[config.mk]
export PLATFORM = ihp-sg13g2
export DESIGN_NAME = multicycle_control_flat
export DESIGN_NICKNAME = d
export VERILOG_FILES = /design/src/rtl/multicycle_control_if.sv /design/src/rtl/multicycle_control.sv /design/src/flat_wrapper.sv
export SDC_FILE = /design/constraint.sdc
export NUM_CORES = 1
export LEC_CHECK = 0
export BUFFER_PORTS_ARGS = -buffer_cell sg13g2_buf_2
export CAP_MARGIN = 15
export CORE_MARGIN = 22
export CORE_UTILIZATION = 45
export CTS_CLUSTER_SIZE = 8
export DETAILED_ROUTE_END_ITERATION = 8
export GPL_ROUTABILITY_DRIVEN = 0
export GPL_TIMING_DRIVEN = 0
export PLACE_DENSITY = 0.69
export SYNTH_ARGS = -nofsm -noshare
export SYNTH_HDL_FRONTEND = slang
export SYNTH_SLANG_ARGS = --single-unit
[constraint.sdc]
create_clock -name clk -period 4.25 [get_ports clk]
set_clock_uncertainty 0.2 [all_clocks]
set_input_delay 0.6375 -clock clk [delete_from_list [all_inputs] [get_ports clk]]
set_output_delay 0.6375 -clock clk [all_outputs]
set_load 0.02 [all_outputs]
[src/rtl/multicycle_control_if.sv]
// multicycle_control_if: control bus between the multicycle FSM and its datapath
//   slave  (FSM side):      opcode, mem_ready in; strobes, selects, state, illegal, instr_count out
//   master (datapath side): the reverse directions
interface multicycle_control_if #(parameter int CNT_W = 32);
    logic [6:0]       opcode;
    logic             mem_ready;
    logic             pc_write;
    logic             pc_write_cond;
    logic             ior_d;
    logic             mem_read;
    logic             mem_write;
    logic             ir_write;
    logic             mem_to_reg;
    logic             reg_write;
    logic             alu_src_a;
    logic             pc_source;
    logic [1:0]       alu_src_b;
    logic [1:0]       alu_op;
    logic [3:0]       state;
    logic             illegal;
    logic [CNT_W-1:0] instr_count;

    modport slave (
        input  opcode, mem_ready,
        output pc_write, pc_write_cond, ior_d, mem_read, mem_write, ir_write,
               mem_to_reg, reg_write, alu_src_a, pc_source, alu_src_b, alu_op,
               state, illegal, instr_count
    );

    modport master (
        output opcode, mem_ready,
        input  pc_write, pc_write_cond, ior_d, mem_read, mem_write, ir_write,
               mem_to_reg, reg_write, alu_src_a, pc_source, alu_src_b, alu_op,
               state, illegal, instr_count
    );
endinterface

[src/rtl/multicycle_control.sv]
// multicycle_control: Moore FSM sequencing a multicycle RISC-V style datapath
//   clk, rst (sync, active-high); bus: multicycle_control_if.slave
//   Define MCCTRL_STALL_EN to make FETCH/MEMRD/MEMWR wait on mem_ready.
module multicycle_control #(
    parameter int CNT_W = 32
) (
    input  logic                 clk,
    input  logic                 rst,
    multicycle_control_if.slave  bus
);
    typedef enum logic [3:0] {
        FETCH  = 4'd0,
        DECODE = 4'd1,
        MEMADR = 4'd2,
        MEMRD  = 4'd3,
        MEMWB  = 4'd4,
        MEMWR  = 4'd5,
        EXEC   = 4'd6,
        ALUWB  = 4'd7,
        BRANCH = 4'd8,
        EXECI  = 4'd9
    } state_t;

    state_t           st;
    state_t           dec_next;
    logic             ready;
    logic             retire;
    logic [CNT_W-1:0] cnt;

`ifdef MCCTRL_STALL_EN
    assign ready = bus.mem_ready;
`else
    logic unused_mem_ready;
    assign unused_mem_ready = bus.mem_ready;
    assign ready = 1'b1;
`endif

    always_comb begin
        dec_next = (bus.opcode == 7'b0000011 || bus.opcode == 7'b0100011) ? MEMADR :
                   (bus.opcode == 7'b0110011) ? EXEC   :
                   (bus.opcode == 7'b0010011) ? EXECI  :
                   (bus.opcode == 7'b1100011) ? BRANCH : FETCH;
    end

    // A MEMWR that is still waiting for memory has not retired yet.
    assign retire = st == MEMWB || st == ALUWB || st == BRANCH || (st == MEMWR && ready);

    always_ff @(posedge clk) begin
        if (rst) begin
            st  <= FETCH;
            cnt <= '0;
        end else begin
            case (st)
                FETCH:   st <= ready ? DECODE : FETCH;
                DECODE:  st <= dec_next;
                MEMADR:  st <= bus.opcode[5] ? MEMWR : MEMRD;
                MEMRD:   st <= ready ? MEMWB : MEMRD;
                MEMWR:   st <= ready ? FETCH : MEMWR;
                EXEC:    st <= ALUWB;
                EXECI:   st <= ALUWB;
                default: st <= FETCH;
            endcase
            cnt <= cnt + CNT_W'(retire);
        end
    end

    assign bus.state         = st;
    assign bus.instr_count   = cnt;
    assign bus.illegal       = st == DECODE && dec_next == FETCH;
    assign bus.pc_write      = st == FETCH && ready;
    assign bus.ir_write      = st == FETCH && ready;
    assign bus.mem_read      = st == FETCH || st == MEMRD;
    assign bus.ior_d         = st == MEMRD || st == MEMWR;
    assign bus.mem_write     = st == MEMWR;
    assign bus.mem_to_reg    = st == MEMWB;
    assign bus.reg_write     = st == MEMWB || st == ALUWB;
    assign bus.alu_src_a     = st == MEMADR || st == EXEC || st == EXECI || st == BRANCH;
    assign bus.pc_write_cond = st == BRANCH;
    assign bus.pc_source     = st == BRANCH;
    assign bus.alu_src_b     = st == FETCH ? 2'b01 :
                               st == DECODE ? 2'b11 :
                               (st == MEMADR || st == EXECI) ? 2'b10 : 2'b00;
    assign bus.alu_op        = st == EXEC ? 2'b10 :
                               st == EXECI ? 2'b11 :
                               st == BRANCH ? 2'b01 : 2'b00;
endmodule

[src/flat_wrapper.sv]
// flat-port wrapper written by rule: the top's interface ports become plain ports
module multicycle_control_flat 
#(
    parameter int CNT_W = 32
)
  (clk, rst, bus_opcode, bus_mem_ready, bus_pc_write, bus_pc_write_cond, bus_ior_d, bus_mem_read, bus_mem_write, bus_ir_write, bus_mem_to_reg, bus_reg_write, bus_alu_src_a, bus_pc_source, bus_alu_src_b, bus_alu_op, bus_state, bus_illegal, bus_instr_count);
  multicycle_control_if #(.CNT_W(CNT_W)) bus_i ();
  input  logic clk;
  input  logic rst;
  input wire logic [$bits(bus_i.opcode)-1:0] bus_opcode;
  input wire logic [$bits(bus_i.mem_ready)-1:0] bus_mem_ready;
  output wire logic [$bits(bus_i.pc_write)-1:0] bus_pc_write;
  output wire logic [$bits(bus_i.pc_write_cond)-1:0] bus_pc_write_cond;
  output wire logic [$bits(bus_i.ior_d)-1:0] bus_ior_d;
  output wire logic [$bits(bus_i.mem_read)-1:0] bus_mem_read;
  output wire logic [$bits(bus_i.mem_write)-1:0] bus_mem_write;
  output wire logic [$bits(bus_i.ir_write)-1:0] bus_ir_write;
  output wire logic [$bits(bus_i.mem_to_reg)-1:0] bus_mem_to_reg;
  output wire logic [$bits(bus_i.reg_write)-1:0] bus_reg_write;
  output wire logic [$bits(bus_i.alu_src_a)-1:0] bus_alu_src_a;
  output wire logic [$bits(bus_i.pc_source)-1:0] bus_pc_source;
  output wire logic [$bits(bus_i.alu_src_b)-1:0] bus_alu_src_b;
  output wire logic [$bits(bus_i.alu_op)-1:0] bus_alu_op;
  output wire logic [$bits(bus_i.state)-1:0] bus_state;
  output wire logic [$bits(bus_i.illegal)-1:0] bus_illegal;
  output wire logic [$bits(bus_i.instr_count)-1:0] bus_instr_count;
  assign bus_i.opcode = bus_opcode;
  assign bus_i.mem_ready = bus_mem_ready;
  assign bus_pc_write = bus_i.pc_write;
  assign bus_pc_write_cond = bus_i.pc_write_cond;
  assign bus_ior_d = bus_i.ior_d;
  assign bus_mem_read = bus_i.mem_read;
  assign bus_mem_write = bus_i.mem_write;
  assign bus_ir_write = bus_i.ir_write;
  assign bus_mem_to_reg = bus_i.mem_to_reg;
  assign bus_reg_write = bus_i.reg_write;
  assign bus_alu_src_a = bus_i.alu_src_a;
  assign bus_pc_source = bus_i.pc_source;
  assign bus_alu_src_b = bus_i.alu_src_b;
  assign bus_alu_op = bus_i.alu_op;
  assign bus_state = bus_i.state;
  assign bus_illegal = bus_i.illegal;
  assign bus_instr_count = bus_i.instr_count;
  multicycle_control #(.CNT_W(CNT_W)) u_core (.clk(clk), .rst(rst), .bus(bus_i));
endmodule
==> results.txt, run 1 <==
At the worst endpoint, the required time is 3.41 ns. The tool flagged a number of max-cap violations equal to 0. The run gives 0 as the initial antenna violation count. Compared with the post-synthesis result, the final layout area differs by 26.0%.

The run gives 0 as the count of hold-fix buffers inserted at cts. The logs give 0 for the post-detailed-route DRC marker count and 386 for the total number of nets in the final design. The worst-case IR drop observed on VDD is 0.00160 V.

Summed over all instances, the cell type with the most area after synthesis is sg13g2_dfrbpq_1. The tools report the fmax as 487 MHz. Summing the areas of all and, or, nand and nor instances in the mapped netlist gives 32.5% of the synthesized area. The final critical path time including I/O delays and setup is 2.05 ns, and the static power due to leakage is 237 nW. Share of final-layout standard cells stronger than drive strength 1: 22.2%. The floorplan step set the die width to 138 um.

Across all register-to-register paths, the minimum setup slack is 2.31 ns. Hold timing on the final database bottoms out at a slack of 0.133 ns. The type of the worst min-delay path is flop to flop.

The number of cell rows came out at 24. The worst setup path is of the flop to primary output kind. The detailed placement HPWL is 6.83 mm, and the global routing usage summed across all routing layers is 6.08%. The logs give 9 for the pin count of the biggest net entering global routing and 1.22 ns for the arrival time of the worst setup path. The run gives 30 as the count of unique library cells instantiated by Yosys.

Once layout is done, the placed cells without fillers occupy 5010 sq um. After synthesis, the largest family of logic cells by area is simple AND/OR/NAND/NOR gates. The H-tree generated during clock tree synthesis spans 3 levels. The max-fanout violation count was 0; the routed wire length was 8.32 mm. The tools report the leftover overflow at the end of global routing as 0. After the first detailed-routing iteration, the DRC count stood at 128. Gate count after technology mapping: 258. For the filler cell count in the final layout, the log shows 485.

The clock net in this run drives a total of 36 sinks. The average detailed-routed wire length per instance came out at 22.0 um. The number of hold-slack violations in the final timing report came out at 0.

Setup repair after global routing left no endpoint under its margin. The area of placed instances is 4860 sq um. The routed layout has 2063 vias. The tools report the worst setup slack before clock tree synthesis as 2.30 ns. Summing the sequential cell areas from Yosys gives 44.4% of the chip area. The tools report the overall power after layout as 0.000648 W.

The power density over the cells was 129 nW/um^2. TritonCTS built the clock tree. The run finished with clean final reports.

Number of flip-flops and latches in the synthesized netlist: 36. Sorting the synthesized cells by area gives the leading types as sg13g2_dfrbpq_1, sg13g2_xnor2_1, sg13g2_nor2_1, sg13g2_nor4_1, sg13g2_a21oi_1. The clock-pin slew of the registers on the worst-case setup and hold paths is 0.04 ns, and the final count of negative-setup-slack endpoints is 0. The cell sitting at the root of the clock tree is a sg13g2_buf_4.

The type of origin of the critical path was a flop. Summing the areas of all compound-gate instances in the mapped netlist gives 7.16% of the synthesized area. The number of gates resized after cts was 0. Using the TritonRoute via totals, the vias-per-cell ratio works out to 5.46. The total area inside the core boundary comes to 8490 sq um. The highest net fanout along the worst path was 8; the number of optimization iterations in the first detailed-route pass was 4. Counting the buffers created by CTS gives 9. The mapped netlist covers 3980 sq um. The area of the die is 19000 sq um, and the part of the cycle the worst path needs is 48.3%.

Setup slack on the critical path of the routed design comes to 2.20 ns. The number of tap instances is 0, and the average cell area after synthesis is 15.4 sq um. Of the post-synthesis cell area, the part taken by muxes is 2.28%.

The number of warnings reported in the yosys synthesis log was 1; the aggregate negative setup slack was 0 ns. The post-synthesis share of cell area spent on xor and xnor gates was 6.94%; the die extent in y was 138 um. The tools report the largest buffer count on any clock path as 2. The final antenna diode count is 0. During placement, the flow inserted port buffers numbering 58. Once the floorplan was initialized, standard cells occupied 46.8% of the core.

Final count of pins violating max slew: 0. The number of global-route vias before repair was 2123; the number of ports placed on the die boundary was 61. For the latest clock arrival within the worst-skew pair, the log shows 0.22 ns.

The worst max-slew margin expressed relative to the limit was 85.6%; the wire length of the first global-routing pass was 13.1 mm. The fraction of post-synthesis cell area in the top cell type by area came out at 44.4%. STA classifies the critical path endpoint as a primary output.

The slew at the pin closest to its max-slew limit is 0.362 ns, and the setup fix buffers added after clock tree synthesis is 0. The tools report the number of nets with antenna violations after routing as 0.
-- logic make-up (layout without fill, tap and decap cells) --
family                    after synthesis  after routing
xor gates and xnor gates               19             19
AOI/OAI and AO/OA                      30             30
muxes                                   5              5
and+or+nand+nor                       137            137
DFF                                    36             36
buffers and inverters                  30            115
other                                   1             36
-- critical path: stages, from the launching register on --
cell             delay (ns)
sg13g2_dfrbpq_1        0.19
sg13g2_buf_4           0.10
sg13g2_buf_1           0.14
sg13g2_nor2b_1         0.22
sg13g2_nand2b_1        0.13
sg13g2_a21oi_1         0.10
sg13g2_buf_2           0.11
-- placed cells by master (no fill, tap or decap), drive strengths merged --
master,count
mux2,5
nand2b,12
a21oi,16
and4,4
nand3b,3
nor2,35
buf,100
nor2b,8
o21ai,11
dfrbpq,36
nand4,9
nand3,9
tiehi,36
xnor2,19
or4,1
and2,10
nand2,13
nor3,10
a22oi,1
nor4,15
inv,15
or3,8
a221oi,2
-- sequential cells by signal, summed over array words and instances, names as in the netlist --
register	flops
u_core.bus.instr_count	32
u_core.bus.state	4
-- per-stage QoR --
| stage | std cells | util, % |
|---|---|---|
| 2_1_floorplan | 293 | - |
| 3_3_place_gp | 351 | 56.0 |
| 3_5_place_dp | 365 | 57.2 |
| 4_1_cts | 378 | 59.0 |
| 5_1_grt | 378 | 59.0 |
| 6_report | 378 | 59.0 |
-- where the power goes --
group	total (W)	switching, W	internal (W)
Combinational	0.0000301	0.0000191	0.0000109
Clock	0.000160	0.0000791	0.0000804
Sequential	0.000458	0.000000288	0.000458
-- Yosys cell counts (all sizes together) --
cell type  number
xnor2          19
nand2b         12
nor4           15
a221oi          2
a21oi          16
and2           10
nor3           10
tiehi           1
and4            4
nand3b          3
nand3           9
buf            19
nor2b           8
o21ai          11
mux2            5
nor2           35
or4             1
dfrbpq         36
nand4           9
nand2          13
a22oi           1
or3             8
inv            11
-- area by class of cell --
type	count	area, sq um	share of cell area, %
tie	36	261	5.22
clock inverter	4	21.8	0.435
multi-input combinational	191	1950	38.8
clock buffer	9	131	2.61
buffer	19	198	3.95
sequential	36	1760	35.2
timing repair buffer	72	628	12.5
inverter	11	61.7	1.23
-- metal layers --
layer   GRT usage, %  up-vias  routed length (um)
Metal1             -     1113                   -
Metal2          16.0      913                4610
Metal3          9.17       37                3550
Metal4             0        0                 163
Metal5             0        -                   0
-- worst paths after layout --
| check | start | endpoint | cells past startpoint |
|---|---|---|---|
| worst max-delay path | u_core.bus.state[1] | bus_alu_src_b[1] | 6 |
| worst max register to register | u_core.bus.state[0] | u_core.bus.instr_count[11] | 11 |
| worst min-delay path | u_core.bus.instr_count[17] | u_core.bus.instr_count[17] | 2 |
| worst min register to register | u_core.bus.instr_count[17] | u_core.bus.instr_count[17] | 2 |
(Power assumes the default switching activity.)
==> run 2: changes to the inputs <==
==> constraint.sdc (replaced) <==
create_clock -name clk -period 2.1 [get_ports clk]
set_clock_uncertainty 0.2 [all_clocks]
set_input_delay 0.315 -clock clk [delete_from_list [all_inputs] [get_ports clk]]
set_output_delay 0.315 -clock clk [all_outputs]
set_load 0.02 [all_outputs]
==> results.txt, run 2 (same netlist as run 1, synthesis figures left out) <==
The number of cells on the worst hold path came out at 2 (unchanged). The Metal4 track utilization from global routing was 0% (unchanged). For the cell count after placement, the log shows 365 (unchanged).

Counting stages on the worst path, the most repeated cell is sg13g2_buf_1. The startpoint of the most critical setup path was u_core.bus.state[0] (was u_core.bus.state[1]). The worst reg2reg path depth is 11 (unchanged).

The run gives 9 (unchanged) as the pin count of the biggest net entering global routing. The final critical path time including I/O delays and setup works out to 1.95 ns. Buffer cell driving the clock tree root: sg13g2_buf_4 (unchanged). For the final hold slack, the log shows 0.0772 ns (was 0.133 ns). The logs give 0.15 ns (was 2.31 ns) for the register-to-register setup slack and 0.000200 W (was 0.0000986 W) for the net switching power of the design. The starting utilization of the core area is 46.8% (unchanged). The run gives 9 (unchanged) as the clock buffer count from CTS. The final count of pins violating max slew came out at 0 (unchanged). For the setup fix buffers added after clock tree synthesis, the log shows 0 (unchanged).

Number of tap instances: 0 (unchanged). Static power due to leakage: 236 nW (was 237 nW). The part of the total power dissipated in the clock network is 24.6% (about the same). The run gives 0 (unchanged) as the number of hold-slack violations in the final timing report. The logs give 0.22 ns (about the same) for the latest clock arrival within the worst-skew pair and 0.00323 V (was 0.00160 V) for the worst-case vdd ir drop. The slew at the pin closest to its max-slew limit came out at 0.362 ns (about the same). The tools report the filler cell count in the final layout as 483 (was 485).

The tools report the final cell count without fillers as 378 (unchanged). The most frequent standard cell in the layout excluding fill and tap cells was sg13g2_buf_2 (unchanged). Static timing analysis puts the maximum clock frequency at 513 MHz. The share of final-layout standard cells stronger than drive strength 1 was 22.5% (was 22.2%). The net switching share of the total power is 15.2% (about the same). Number of buffer and inverter instances along the worst setup path: 6 (was 3).

Max-fanout violation count: 0 (unchanged). The global routing usage on Metal2 came out at 16.0% (unchanged). The layout overhead on the synthesized area came out at 26.3% (was 26.0%).

The wire length of the first global-routing pass was 13.1 mm (unchanged). Power density over the cells: 261 nW/um^2 (was 129 nW/um^2). The Metal4 wirelength from detailed routing came out at 191 um (was 163 um). The number of flip-flops under the largest register name was 32 (unchanged).

The clock-pin slew of the registers on the worst-case setup and hold paths is 0.04 ns (about the same), and the highest net fanout along the worst path is 8 (unchanged). The number of global-route vias before repair came out at 2123 (unchanged). The type of origin of the critical path is a flop (unchanged). Crit-path cells: buf_4 -> buf_1 -> nor2_1 -> a22oi_1 -> buf_2 -> buf_1 -> buf_2 -> buf_1 -> nor4_1 -> xnor2_1 -> nor2_1 (was buf_4 -> buf_1 -> nor2b_1 -> nand2b_1 -> a21oi_1 -> buf_2). The die extent in y is 138 um (unchanged).

The final antenna diode count is 0 (unchanged), and the total number of nets in the final design is 386 (unchanged). The type of the worst min-delay path was primary input to flop (was flop to flop). For the wire length on Metal2, the log shows 4.57 mm (was 4.61 mm). The leftover overflow at the end of global routing is 0 (unchanged), and the detailed placement HPWL is 6.83 mm (unchanged).

The cell with the largest stage delay on the worst path is sg13g2_nor4_1 (was sg13g2_nor2b_1). Aggregate negative setup slack: 0 ns (unchanged). The run gives 0 (unchanged) as the number of max-cap violations. The launching point of the worst reg2reg path is u_core.bus.state[0] (unchanged). For the number of optimization iterations in the first detailed-route pass, the log shows 4 (unchanged).

The run gives 0 (unchanged) as the initial antenna violation count. The tools report the number of cell rows as 24 (unchanged). The average detailed-routed wire length per instance is 22.0 um (about the same).

For the post-detailed-route DRC marker count, the log shows 0 (unchanged). Worst max-slew margin expressed relative to the limit: 85.6% (about the same). The global-route layer with the greatest usage was Metal2 (unchanged). The tools report the final non-filler cell area as 5020 sq um (was 5010 sq um).

The number of nets with antenna violations after routing is 0 (unchanged). The kind of critical path is flop to flop (was flop to primary output). The area of the die was 19000 sq um (unchanged); the largest buffer count on any clock path was 2 (unchanged).

Global routing usage summed across all routing layers: 6.08% (unchanged). Startpoint of the lowest-slack hold path: rst (was u_core.bus.instr_count[17]). The via-per-instance ratio was 5.46 (about the same); the number of clock sinks seen by CTS was 36 (unchanged). The part of the cycle the worst path needs is 92.8%, and the proportion of power drawn by flip-flops and latches is 70.7% (about the same). The final count of negative-setup-slack endpoints is 0 (unchanged). The tools report the endpoint of the worst register-to-register path as u_core.bus.instr_count[11] (unchanged).

For the required time of the critical path, the log shows 2.00 ns (was 3.41 ns). For the overall power after layout, the log shows 0.00131 W (was 0.000648 W). The tools report the capturing instance or port of the critical path as u_core.bus.instr_count[11] (was bus_alu_src_b[1]). The arrival time of the worst setup path is 1.85 ns (was 1.22 ns), and the internal power summed over all cells is 0.00111 W (was 0.000549 W). Core footprint: 8490 sq um (unchanged). The width of the chip came out at 138 um (unchanged). The area of placed instances was 4860 sq um (unchanged).

The run gives 134 (was 128) as the DRC violation total after the first TritonRoute iteration. The wire length on Metal3 was 3.57 mm (was 3.55 mm); the share of total power in combinational logic was 4.6% (about the same). The run finished with clean final reports. The tools report the routed wire length as 8.33 mm (was 8.32 mm). The largest incremental delay on the critical path works out to 0.21 ns (was 0.22 ns).

Setup repair after global routing left no endpoint under its margin. The run gives 2062 (was 2063) as the overall via count from detail_route. The dominant delay contributor by cell family on the critical path is buffers and inverters (unchanged). The number of port buffers works out to 58 (unchanged). The total number of H-tree levels came out at 3 (unchanged). The critical path capture point type is a flop (was a primary output). For the number of ports placed on the die boundary, the log shows 61 (unchanged).

The total stage count of the critical path was 11 (was 6). The logs give 0 (unchanged) for the count of hold-fix buffers inserted at cts and 9.17% (unchanged) for the routing usage on Metal3. TritonCTS built the clock tree. Most frequent cells in the layout: sg13g2_buf_2, sg13g2_dfrbpq_1, sg13g2_tiehi (unchanged).
-- run 2: changes by cell type in the layout (fill, tap and decap cells not counted) --
cell	change
sg13g2_nor4_1	-1
sg13g2_nor4_2	+1
-- run 2: how the worst min path moves through the flow --
| stage | to | slack (ns) |
|---|---|---|
| 3_5_place_dp | u_core.bus.instr_count[17] | 0.12 |
| 2_1_floorplan | u_core.bus.instr_count[21] | 0.16 |
| 4_1_cts | u_core.bus.instr_count[23] | 0.07 |
| 3_3_place_gp | u_core.bus.instr_count[21] | 0.12 |
| 5_1_grt | u_core.bus.instr_count[23] | 0.07 |
| 6_report | u_core.bus.instr_count[23] | 0.08 |
-- run 2: what timing repair did --
action	CTS	global route
setup endpoints to repair	0	1
endpoints found under the hold margin	0	0
resized for setup	0	1
-- run 2: final cells by class --
type | count | area, sq um | share of cell area [%]
multi-input cells | 191 | 1960 | 39.0
clock buffers | 9 | 131 | 2.60
clock inverters | 4 | 21.8 | 0.434
tie cells | 36 | 261 | 5.20
plain buffers | 19 | 198 | 3.94
inverters | 11 | 61.7 | 1.23
repair buffers | 72 | 628 | 12.5
flip-flops and latches | 36 | 1760 | 35.1
-- run 2: metrics by stage --
step | worst slack, ns | util (%)
6_report | 0.151 | 59.1
4_1_cts | 0.165 | 59.0
5_1_grt | 0.0194 | 59.1
3_5_place_dp | 0.183 | 57.2
3_3_place_gp | 0.437 | 56.0
2_1_floorplan | 0.510 | -
-- run 2: routing by layer --
| layer | vias to the layer above | part of all wire, % |
|---|---|---|
| Metal5 | - | 0 |
| Metal4 | 0 | 2.3 |
| Metal3 | 37 | 43 |
| Metal2 | 911 | 55 |
| Metal1 | 1114 | - |
-- run 2: power by group through the flow --
stage	clock (W)	sequential, W	combinational [W]
detailed placement	0	0.000939	0.0000598
CTS	0.000333	0.000927	0.0000600
global route	0.000362	0.000926	0.0000676
floorplan	0	0.000940	0.0000363
finish	0.000323	0.000928	0.0000609
global placement	0	0.000939	0.0000565
==> run 3: changes to the inputs <==
--- a/config.mk
+++ b/config.mk
@@ -5,6 +5,7 @@
 export SDC_FILE = /design/constraint.sdc
 export NUM_CORES = 1
 export LEC_CHECK = 0
+export ABC_AREA = 1
 export BUFFER_PORTS_ARGS = -buffer_cell sg13g2_buf_2
 export CAP_MARGIN = 15
 export CORE_MARGIN = 22
@@ -13,7 +14,7 @@
 export DETAILED_ROUTE_END_ITERATION = 8
 export GPL_ROUTABILITY_DRIVEN = 0
 export GPL_TIMING_DRIVEN = 0
-export PLACE_DENSITY = 0.69
+export PLACE_DENSITY = 0.72
 export SYNTH_ARGS = -nofsm -noshare
 export SYNTH_HDL_FRONTEND = slang
 export SYNTH_SLANG_ARGS = --single-unit
==> results.txt, run 3 <==
Part of the cycle the worst path needs: 114% (was 92.8%). The run gives 5.15 mm (was 6.83 mm) as the detailed placement HPWL. The global routing usage summed across all routing layers came out at 6.87% (was 6.08%). The number of max-cap violations was 0 (unchanged). The most common cell in the netlist is sg13g2_nor2_1 (was sg13g2_dfrbpq_1).

The via-per-instance ratio was 4.94 (was 5.46); the worst-case vdd ir drop was 0.00249 V (was 0.00323 V). For the overall via count from detail_route, the log shows 1927 (was 2062). The checks that failed: setup timing. The number of port buffers came out at 58 (unchanged). The final non-filler cell area was 4810 sq um (was 5020 sq um); the post-detailed-route DRC marker count was 0 (unchanged).

The run gives 4 (unchanged) as the number of optimization iterations in the first detailed-route pass. The share of final-layout standard cells stronger than drive strength 1 was 29.7% (was 22.5%). The final count of negative-setup-slack endpoints is 15 (was 0). Crit-path cells: buf_1 -> nor2_2 -> nand2_2 -> nand2_2 -> nand4_1 -> nor3_2 -> buf_1 -> nand4_1 -> nor3_2 -> nand4_1 -> nor3_2 -> nand4_1 -> buf_4 -> nor3_2 -> nand2_2 -> nor2b_2 -> nor2_2 -> nor2_2 (was buf_4 -> buf_1 -> nor2_1 -> a22oi_1 -> buf_2 -> buf_1 -> buf_2 -> buf_1 -> nor4_1 -> xnor2_1 -> nor2_1). Most frequent cells in the layout: sg13g2_buf_2, sg13g2_buf_1, sg13g2_nor2_1 (was sg13g2_buf_2, sg13g2_dfrbpq_1, sg13g2_tiehi). The core footprint was 7150 sq um (was 8490 sq um); the initial antenna violation count was 0 (unchanged). The routed wire length came out at 7.61 mm (was 8.33 mm). The final count of pins violating max slew came out at 0 (unchanged). The cell with the largest stage delay on the worst path was sg13g2_dfrbpq_2 (was sg13g2_nor4_1).

For the gate count after technology mapping, the log shows 231 (was 258). The tools report the static power due to leakage as 170 nW (was 236 nW). The slew at the pin closest to its max-slew limit was 0.200 ns (was 0.362 ns); the latest clock arrival within the worst-skew pair was 0.23 ns (was 0.22 ns). Commonest cells in the netlist: sg13g2_nor2_1, sg13g2_inv_1, sg13g2_dfrbpq_1 (was sg13g2_dfrbpq_1, sg13g2_nor2_1, sg13g2_xnor2_1). The run gives 2 (unchanged) as the largest buffer count on any clock path. The total stage count of the critical path was 18 (was 11). The fraction of post-synthesis cell area in the top cell type by area is 53.0% (was 44.4%). The average cell area after synthesis works out to 14.4 sq um (was 15.4 sq um). The width of the chip was 130 um (was 138 um); the area of the mapped netlist was 3330 sq um (was 3980 sq um). The layout overhead on the synthesized area is 44.4% (was 26.3%), and the wire length of the first global-routing pass is 13.2 mm (was 13.1 mm). The clock-pin slew of the registers on the worst-case setup and hold paths was 0.05 ns (was 0.04 ns). The tools report the count of unique library cells instantiated by Yosys as 25 (was 30).

The type of origin of the critical path was a flop (unchanged). The pin count of the biggest net entering global routing is 9 (unchanged), and the number of buffer and inverter instances along the worst setup path is 3 (was 6). The count of hold-fix buffers inserted at cts was 0 (unchanged). The worst max-slew margin expressed relative to the limit was 92.0% (was 85.6%).

The tools report the required time of the critical path as 2.01 ns (was 2.00 ns). The critical path capture point type is a flop (unchanged). Cell types with the largest area share after synthesis: sg13g2_dfrbpq_1, sg13g2_nor2_1, sg13g2_nor3_1, sg13g2_inv_1, sg13g2_nand2_1 (was sg13g2_dfrbpq_1, sg13g2_xnor2_1, sg13g2_nor2_1, sg13g2_nor4_1, sg13g2_a21oi_1). The worst setup slack before clock tree synthesis is -0.641 ns (was 0.183 ns), and the post-synthesis share of cell area spent on xor and xnor gates is 0% (was 6.94%). The tools report the max-fanout violation count as 0 (unchanged). Number of cells on the worst hold path: 3 (was 2).

The tools report the arrival time of the worst setup path as 2.31 ns (was 1.85 ns). The kind of critical path was flop to flop (unchanged). Final critical-path setup slack: -0.304 ns (was 0.151 ns). The run gives 3 (unchanged) as the total number of H-tree levels. For the number of warnings reported in the yosys synthesis log, the log shows 1 (unchanged). Combinational family with the most area after synthesis: simple AND/OR/NAND/NOR gates (unchanged). The leading register cell type out of synthesis was sg13g2_dfrbpq_1 (unchanged). The power density over the cells works out to 278 nW/um^2 (was 261 nW/um^2). TritonCTS built the clock tree.

The worst reg2reg path depth was 18 (was 11). The compound-cell area share of the yosys netlist was 4.14% (was 7.16%). The highest net fanout along the worst path came out at 5 (was 8). Setup repair after global routing could not meet its margin everywhere. The die extent in y was 130 um (was 138 um). DRC violation total after the first TritonRoute iteration: 91 (was 134).

For the leftover overflow at the end of global routing, the log shows 0 (unchanged). The number of clock sinks seen by CTS was 36 (unchanged). The number of hold-slack violations in the final timing report was 0 (unchanged). The logs give 9 (unchanged) for the clock buffer count from CTS and 16900 sq um (was 19000 sq um) for the area of the die. The post-synthesis simple-gate area fraction was 34.4% (was 32.5%); the number of tap instances was 0 (unchanged). The post-synthesis mux area share came out at 0% (was 2.28%). Dominant delay contributor by cell family on the critical path: simple AND/OR/NAND/NOR gates (was buffers and inverters).

Number of nets with antenna violations after routing: 0 (unchanged). The end-of-flow core utilization was 67.3% (was 59.1%); the largest incremental delay on the critical path was 0.20 ns (was 0.21 ns). The number of global-route vias before repair is 2109 (was 2123). The final antenna diode count came out at 0 (unchanged). The filler cell count in the final layout was 382 (was 483). The tools report the buffer cell driving the clock tree root as sg13g2_buf_4 (unchanged). The logs give 46.6% (was 46.8%) for the starting utilization of the core area and 22 (was 24) for the number of cell rows. The fmax is 416 MHz (was 513 MHz), and the average detailed-routed wire length per instance is 19.5 um (was 22.0 um).

For the area of placed instances, the log shows 4140 sq um (was 4860 sq um). The final critical path time including I/O delays and setup came out at 2.40 ns (was 1.95 ns). The largest area contributor in the synthesized netlist is sg13g2_dfrbpq_1 (unchanged). For the total number of nets in the final design, the log shows 395 (was 386). The register area share after synthesis came out at 53.0% (was 44.4%).

The run finished, with violations left. The number of flip-flops and latches in the synthesized netlist came out at 36 (unchanged). The most frequent standard cell in the layout excluding fill and tap cells was sg13g2_buf_2 (unchanged). The type of the worst min-delay path is primary input to flop (unchanged). Number of ports placed on the die boundary: 61 (unchanged). The number of flip-flops under the largest register name was 32 (unchanged).
==> run 3: cell type report <==
cell class | instances | area [sq um] | area share [%]
Buffer | 5 | 36.3 | 0.755
Tie cell | 36 | 261 | 5.44
Inverter | 43 | 252 | 5.25
Timing Repair Buffer | 108 | 949 | 19.7
Clock inverter | 4 | 21.8 | 0.453
Multi-Input combinational cell | 146 | 1360 | 28.4
Sequential cell | 36 | 1770 | 36.8
Clock buffer | 12 | 152 | 3.17
==> run 3: routing by layer <==
| layer | wire [um] | global-route usage (%) | vias up |
|---|---|---|---|
| Metal1 | - | - | 1038 |
| Metal2 | 4200 | 18.1 | 861 |
| Metal3 | 3300 | 10.4 | 28 |
| Metal4 | 122 | 0 | 0 |
| Metal5 | 0 | 0 | - |
==> run 3: final timing paths <==
| kind | start | endpoint | slack [ns] |
|---|---|---|---|
| setup / recovery | u_core.bus.state[2] | u_core.bus.instr_count[29] | -0.30 |
| hold reg to reg | u_core.bus.instr_count[30] | u_core.bus.instr_count[30] | 0.11 |
| hold / removal | bus_opcode[5] | u_core.bus.state[2] | 0.07 |
| setup reg to reg | u_core.bus.state[2] | u_core.bus.instr_count[29] | -0.30 |
==> run 3: what timing repair did <==
| action | 4_1_cts | 5_1_grt |
|---|---|---|
| pin swaps | 17 | 12 |
| setup endpoints to repair | 16 | 28 |
| setup buffers | 86 | 6 |
| gates resized for setup | 19 | 13 |
==> run 3: cells by family after synthesis <==
group	Yosys count
other	1
buffers and inverters	48
and+or+nand+nor	132
DFF	36
AOI/OAI and AO/OA	14
==> run 3: tightest hold or removal path, stage by stage <==
cell	delay, ns
sg13g2_buf_2	0.06
sg13g2_o21ai_1	0.04
sg13g2_a21oi_1	0.05
==> run 3: power by group <==
part | internal [W] | switching [W]
registers | 0.000928 | 0.00000143
clock network | 0.000179 | 0.000171
logic | 0.0000197 | 0.0000379
==> run 3: metrics by stage <==
stage	instances	power (W)	setup TNS (ns)	hold slack, ns
floorplan	266	0.000972	-1.52	0.145
global placement	324	0.000991	-5.91	0.101
detailed placement	327	0.000992	-6.74	0.104
CTS	424	0.00134	-4.69	0.0636
global route	390	0.00138	-6.29	0.0829
finish	390	0.00134	-2.86	0.0697
